`config.mk`:
```
export PLATFORM = ihp-sg13g2
export DESIGN_NAME = compare_arbiter
export DESIGN_NICKNAME = d
export VERILOG_FILES = /design/src/rtl/compare_arbiter.sv
export SDC_FILE = /design/constraint.sdc
export NUM_CORES = 1
export LEC_CHECK = 0
export ABC_AREA = 0
export BUFFER_PORTS_ARGS = -buffer_cell sg13g2_buf_2
export CAP_MARGIN = 20
export CELL_PAD_IN_SITES_DETAIL_PLACEMENT = 2
export CELL_PAD_IN_SITES_GLOBAL_PLACEMENT = 2
export CORE_UTILIZATION = 37
export CTS_CLUSTER_DIAMETER = 50
export DETAILED_ROUTE_END_ITERATION = 16
export PLACE_DENSITY_LB_ADDON = 0.1
export SYNTH_ARGS = -nofsm -noshare
export SYNTH_HDL_FRONTEND = slang
export SYNTH_SLANG_ARGS = --single-unit
```
`constraint.sdc`:
```
create_clock -name clk -period 2 [get_ports clk]
set_clock_uncertainty 0.15 [all_clocks]
set_input_delay 0.3 -clock clk [delete_from_list [all_inputs] [get_ports clk]]
set_output_delay 0.3 -clock clk [all_outputs]
set_load 0.005 [all_outputs]
```
`src/rtl/compare_arbiter.sv`:
```
// Round-robin arbiter sharing one unsigned compare/max datapath between two requesters.
// Each granted operation takes IDLE -> EXEC -> DONE and returns a registered result with a done pulse.
module compare_arbiter #(
    parameter int WIDTH = 4,
    parameter int CNT_W = 8
) (
    input  logic             clk,
    input  logic             rst,
    input  logic             req0,
    input  logic [WIDTH-1:0] x0,
    input  logic [WIDTH-1:0] y0,
    input  logic [1:0]       sel0,
    input  logic             req1,
    input  logic [WIDTH-1:0] x1,
    input  logic [WIDTH-1:0] y1,
    input  logic [1:0]       sel1,
    output logic             grant0,
    output logic             grant1,
    output logic             done0,
    output logic             done1,
    output logic [WIDTH-1:0] result,
    output logic             busy,
    output logic [CNT_W-1:0] op_count
);

    typedef enum logic [1:0] {
        IDLE = 2'd0,
        EXEC = 2'd1,
        DONE = 2'd2
    } state_t;

    state_t           state_q, state_d;
    logic             owner_q, owner_d;
    logic             last_grant_q, last_grant_d;
    logic [WIDTH-1:0] x_q, x_d;
    logic [WIDTH-1:0] y_q, y_d;
    logic [1:0]       sel_q, sel_d;
    logic [WIDTH-1:0] result_q, result_d;
    logic [CNT_W-1:0] op_count_q, op_count_d;

    logic             win1;
    logic [WIDTH-1:0] cmp_val;

    // Requester 1 wins when alone, or on a tie when requester 0 was served last.
    assign win1 = req1 && (!req0 || !last_grant_q);

    always_comb begin
        cmp_val = '0;
        case (sel_q)
            2'd0:    cmp_val[0] = (x_q == y_q);
            2'd1:    cmp_val[0] = (x_q > y_q);
            2'd2:    cmp_val[0] = (x_q < y_q);
            default: cmp_val    = (x_q < y_q) ? y_q : x_q;
        endcase
    end

    always_comb begin
        state_d      = state_q;
        owner_d      = owner_q;
        last_grant_d = last_grant_q;
        x_d          = x_q;
        y_d          = y_q;
        sel_d        = sel_q;
        result_d     = result_q;
        op_count_d   = op_count_q;
        case (state_q)
            IDLE: begin
                if (req0 || req1) begin
                    owner_d = win1;
                    x_d     = win1 ? x1 : x0;
                    y_d     = win1 ? y1 : y0;
                    sel_d   = win1 ? sel1 : sel0;
                    state_d = EXEC;
                end
            end
            EXEC: begin
                result_d = cmp_val;
                state_d  = DONE;
            end
            DONE: begin
                op_count_d   = op_count_q + CNT_W'(1);
                last_grant_d = owner_q;
                state_d      = IDLE;
            end
            default: state_d = IDLE;
        endcase
    end

    always_ff @(posedge clk or posedge rst) begin
        if (rst) begin
            state_q      <= IDLE;
            owner_q      <= 1'b0;
            last_grant_q <= 1'b1;
            x_q          <= '0;
            y_q          <= '0;
            sel_q        <= '0;
            result_q     <= '0;
            op_count_q   <= '0;
        end else begin
            state_q      <= state_d;
            owner_q      <= owner_d;
            last_grant_q <= last_grant_d;
            x_q          <= x_d;
            y_q          <= y_d;
            sel_q        <= sel_d;
            result_q     <= result_d;
            op_count_q   <= op_count_d;
        end
    end

    assign busy     = (state_q != IDLE);
    assign grant0   = busy && !owner_q;
    assign grant1   = busy && owner_q;
    assign done0    = (state_q == DONE) && !owner_q;
    assign done1    = (state_q == DONE) && owner_q;
    assign result   = result_q;
    assign op_count = op_count_q;

endmodule

```
Yosys cells after proc, flatten, opt, wreduce, memory -nomap -nowiden
Index checks and enable logic that the tools add are counted.
Storage, ports and cells
  register bits after elaboration: 26
  word-level logic and storage cells: 40
Cells by class
  muxes and demuxes: 8
  eq/ne operators: 6
  $add $sub $neg: 1
  reduce and logical (&&, ||, !) cells: 15
  $lt $le $gt $ge: 2
Operators by type and width (number)
  4-bit two-way mux: 3
  8-bit by 1-bit adder with 8-bit output, second input constant: 1
  1-bit logical AND: 5
  2-bit by 1-bit == test with 1-bit output, second input constant: 2
  2-bit == test, second input constant: 2
  4-bit == test: 1
  4-bit > comparator: 1
  2-bit zero test: 2
  4-bit less-than comparator: 1
  2-bit two-way mux: 2
  2-bit one-hot mux with 2 select lines: 1
  1-bit zero test: 3
  3-bit two-way mux: 1
  1-bit one-hot mux with 3 select lines: 1
  3-bit OR reduction: 1
  1-bit logical OR: 2
  2-bit != test, second input constant: 1
  2-bit AND reduction: 1
  2-bit nonzero test: 1

Logic depth before layout (Yosys ltp)
  word-level depth: 4
  mapped depth: 6

Least setup slack after synthesis
OpenSTA, ideal clock, no wires.
  kind: input to register
  from: in req0
  to: reg x_q[3]
  data arrival time: 0.957 ns
  setup slack: 0.771 ns
  stages on the path: 5
  buffers on the path: 1
  path through: inv_1 -> o21ai_1 -> buf_1 -> mux2_1 -> mux2_1
On the way
  cells in the longest elaborated chain, start to end: 4
  elaborated cells on any way between the ends: 6
RTL lines
  start, declared: line 9  | input logic req0,
  1-bit zero test: line 45  | assign win1 = req1 && (!req0 || !last_grant_q);
  1-bit logical OR: line 45
  1-bit logical AND: line 45
  4-bit two-way mux: line 70  | x_d = win1 ? x1 : x0;
  end signal, assigned: line 94  | x_q <= '0;
  end signal, assigned: line 103  | x_q <= x_d;
  end, declared: line 35  | logic [WIDTH-1:0] x_q, x_d;
Parallel ways exist; a longest one is shown, timed or not.
A chain may end at the register's enable or synchronous reset.

Final worst setup path
  from: reg x_q[3]
  to: reg result_q[0], in the netlist result[0]
On the way
  cells in the longest elaborated chain, start to end: 3
  elaborated cells on any way between the ends: 5
RTL lines
  4-bit less-than comparator: line 52, 53
  4-bit two-way mux: line 53  | default: cmp_val = (x_q < y_q) ? y_q : x_q;
  1-bit one-hot mux with 3 select lines (*): line 49  | case (sel_q)
  end signal, assigned: line 106  | result_q <= result_d;
  end, declared: line 38  | logic [WIDTH-1:0] result_q, result_d;
Mark *: on every way between the ends. The rest lies on a longest branch, timed or not.

==> flow_summary.toml <==
[clock_tree]
clk_latency_ns = 0.20
cts-resized-gates = 0
holdBufCountCts = 0
cts_inserted_buffers = 5
cts.clk_slew.worst_paths_ns = 0.05
cts_setup_buffers = 0
cts-root-buf = "buf_4"
htreeDepth = 2
cts.sinks = 26
clk_path_buf_depth = 2
cts_tree = "done"

[worst_setup_path]
start_kind = "flip-flop"
max_stage_delay_ns = 0.27
timing.setup.critical_path_class = "flip-flop to flip-flop"
path_max_fanout = 8
worstPathCellList = "nand2b_1, nand3_1, nor4_1, nor4_1, a22oi_1, o21ai_1"
critPathSlowestCell = "dfrbpq_1"
required_ns = 1.93
worst-endpoint-arrival_ns = 1.33
end_kind = "flip-flop"
crit_top_cell = "nor4_1"

[cells_and_area]
layout_commonest_cell = "buf_2"
fillCellCount = 443
drive_gt1_share_pct = 25.7
area_growth_pct = 19.1
layout_common_cells = "buf_2, dfrbpq_1, mux2_1, nor2_1, inv_1"
nets = 215
n_antenna_cell = 0

[timing]
drv_fanout = 0
drv_slew = 0
period_minus_slack_ns = 1.41
timing.final.ws_setup_ns = 0.594
fmax_ghz = 0.711
post-route-period-util_pct = 70.3
max-slew-margin-rel_pct = 90.7
setup_violations = 0
rsz0062_at_grt = "no"
tightest_slew_ns = 0.234
fin_tns_setup_ns = 0
hold_viol = 0

[global_route]
grt_pass1_wl_um = 8460
grtUsageTotal_pct = 5.70
grt_pass1_vias = 1287
grt_max_degree = 9
antenna_found_initial = 0
grt_overflow_total = 0

[logic_synthesis]
yosysTopAreaCellShare_pct = 51.5
synth_xor_xnor_area_share_pct = 5.87
synth.largest_area_cell = "dfrbpq_1"
synth.area.mux_share_pct = 11.7
syn_area_per_cell_um2 = 17.7
synth_compound_area_share_pct = 9.24
synth_seq_cells = 26
yosysSeqAreaShare_pct = 51.5
synth_comb_area_leader = "simple AND/OR/NAND/NOR gates"
synthCells = 140
synth-simple-area-share_pct = 18.8
syn-num-nets = 164
synthesis.area_um2 = 2470
netlist_top_cells_area = "dfrbpq_1, mux2_1, nor2_1"
yosysUniqueCellTypes = 26
synth.yosys.warnings = 1

[die]
die_width_um = 117
io_pins = 41
dieArea_um2 = 13600
die_h_um = 117
num_rows = 21
start_util_pct = 38.4
placeableCoreArea_um2 = 6440
nWellTaps = 0

[job]
max-cap-violations = 0

[route]
wl_per_cell_um = 27.7
firstDrtPassIters = 4
drt_wl_total_um = 5300
ant_nets = 0
drt_iter0_drc = 41
drc = 0
vias = 1100
vias_per_cell = 5.76

[placed_design]
dpl_worst_slack_ns = 0.550
hpwl_um = 4270
place.gp.congestion = 0.494
portBuffers = 40

[hold_path]
hold_class = "flip-flop to flip-flop"

[power_and_ir_drop]
vdd_drop_max_uv = 11000
totalPowerFinal_w = 0.00205
power_density_nw_per_um2 = 695
p_leak_nw = 222

[status]
status = "completed"
-- flip-flops by register name, summed over array words and instances, names as in the netlist --
signal and cells:
result 4, x_q 4, sel_q 2, last_grant_q 1, state_q 2, op_count 8, y_q 4, owner_q 1
-- worst paths after layout --
path / startpoint / endpoint / slack, ns / cells after the start
hold reg to reg: op_count[7]$_DFFE_PP0P_ / op_count[7]$_DFFE_PP0P_ / 0.13 / 1
setup / recovery: x_q[3]$_DFFE_PP0P_ / result[0]$_DFFE_PP0P_ / 0.59 / 6
hold / removal: op_count[7]$_DFFE_PP0P_ / op_count[7]$_DFFE_PP0P_ / 0.13 / 1
max in group asynchronous: rst / result[0]$_DFFE_PP0P_ / 1.03 / 4
min in group asynchronous: rst / owner_q$_DFFE_PP0P_ / 0.24 / 2
setup reg to reg: x_q[3]$_DFFE_PP0P_ / result[0]$_DFFE_PP0P_ / 0.59 / 6
-- worst max-delay path, delay by kind of cell, from the launching register on --
family | cells | cell delay, ns
simple gates | 4 | 0.69
flops | 1 | 0.27
compound gates | 2 | 0.19
-- power by group --
group / total [W] / internal, W / switching, W
Sequential: 0.00114 / 0.00100 / 0.000143
Clock: 0.000207 / 0.0000955 / 0.000112
Combinational: 0.000698 / 0.000347 / 0.000352
Total: 0.00205 / 0.00144 / 0.000606
-- Yosys cell counts --
| cell type | count |
|---|---|
| dfrbpq_1 | 26 |
| mux2_1 | 16 |
| nor2_1 | 14 |
| nand2_1 | 11 |
| o21ai_1 | 11 |
| inv_1 | 10 |
| xnor2_1 | 6 |
| nand2b_1 | 5 |
| nor2b_1 | 5 |
| a21oi_1 | 4 |
| nand3_1 | 4 |
| nor4_1 | 4 |
| xor2_1 | 4 |
| a21o_1 | 3 |
| a221oi_1 | 3 |
| nor3_1 | 3 |
| or2_1 | 2 |
| a22oi_1 | 1 |
| and2_1 | 1 |
| and2_2 | 1 |
| buf_1 | 1 |
| buf_2 | 1 |
| nand2b_2 | 1 |
| nand4_1 | 1 |
| nor2_2 | 1 |
| nor2b_2 | 1 |
-- metrics by stage --
step	instance area [um2]	hold slack [ns]	instances	utilization (%)
floorplan	2470	0.118	140	-
global placement	2860	0.120	184	44.5
detailed placement	2860	0.123	184	44.5
CTS	2950	0.140	191	45.8
global route	2950	0.157	191	45.8
finish	2950	0.134	191	45.8
-- cells by family after synthesis --
group / after synthesis
AND/OR/NAND/NOR: 54
flip-flops: 26
AO/OA/AOI/OAI: 22
multiplexers: 16
buffers and inverters: 12
XOR/XNOR: 10
-- per-layer routing --
metal	GRT usage (%)	share of wire [%]	vias to the layer above	routed length, um
Metal2	15.4	56	490	2980
Metal3	8.11	41	12	2190
Metal4	0.349	2.3	0	124
Metal5	0	0	-	0
Metal1	-	-	598	-
-- area by class of cell --
cell class / instances / area [um2] / area share, %
Inverter: 10 / 54.4 / 1.85
Timing Repair Buffer: 46 / 406 / 13.8
Multi-Input combinational cell: 102 / 1130 / 38.3
Sequential cell: 26 / 1270 / 43.2
Clock buffer: 5 / 72.6 / 2.46
Clock inverter: 2 / 10.9 / 0.369
No activity file was read; power rests on OpenSTA's default activity.
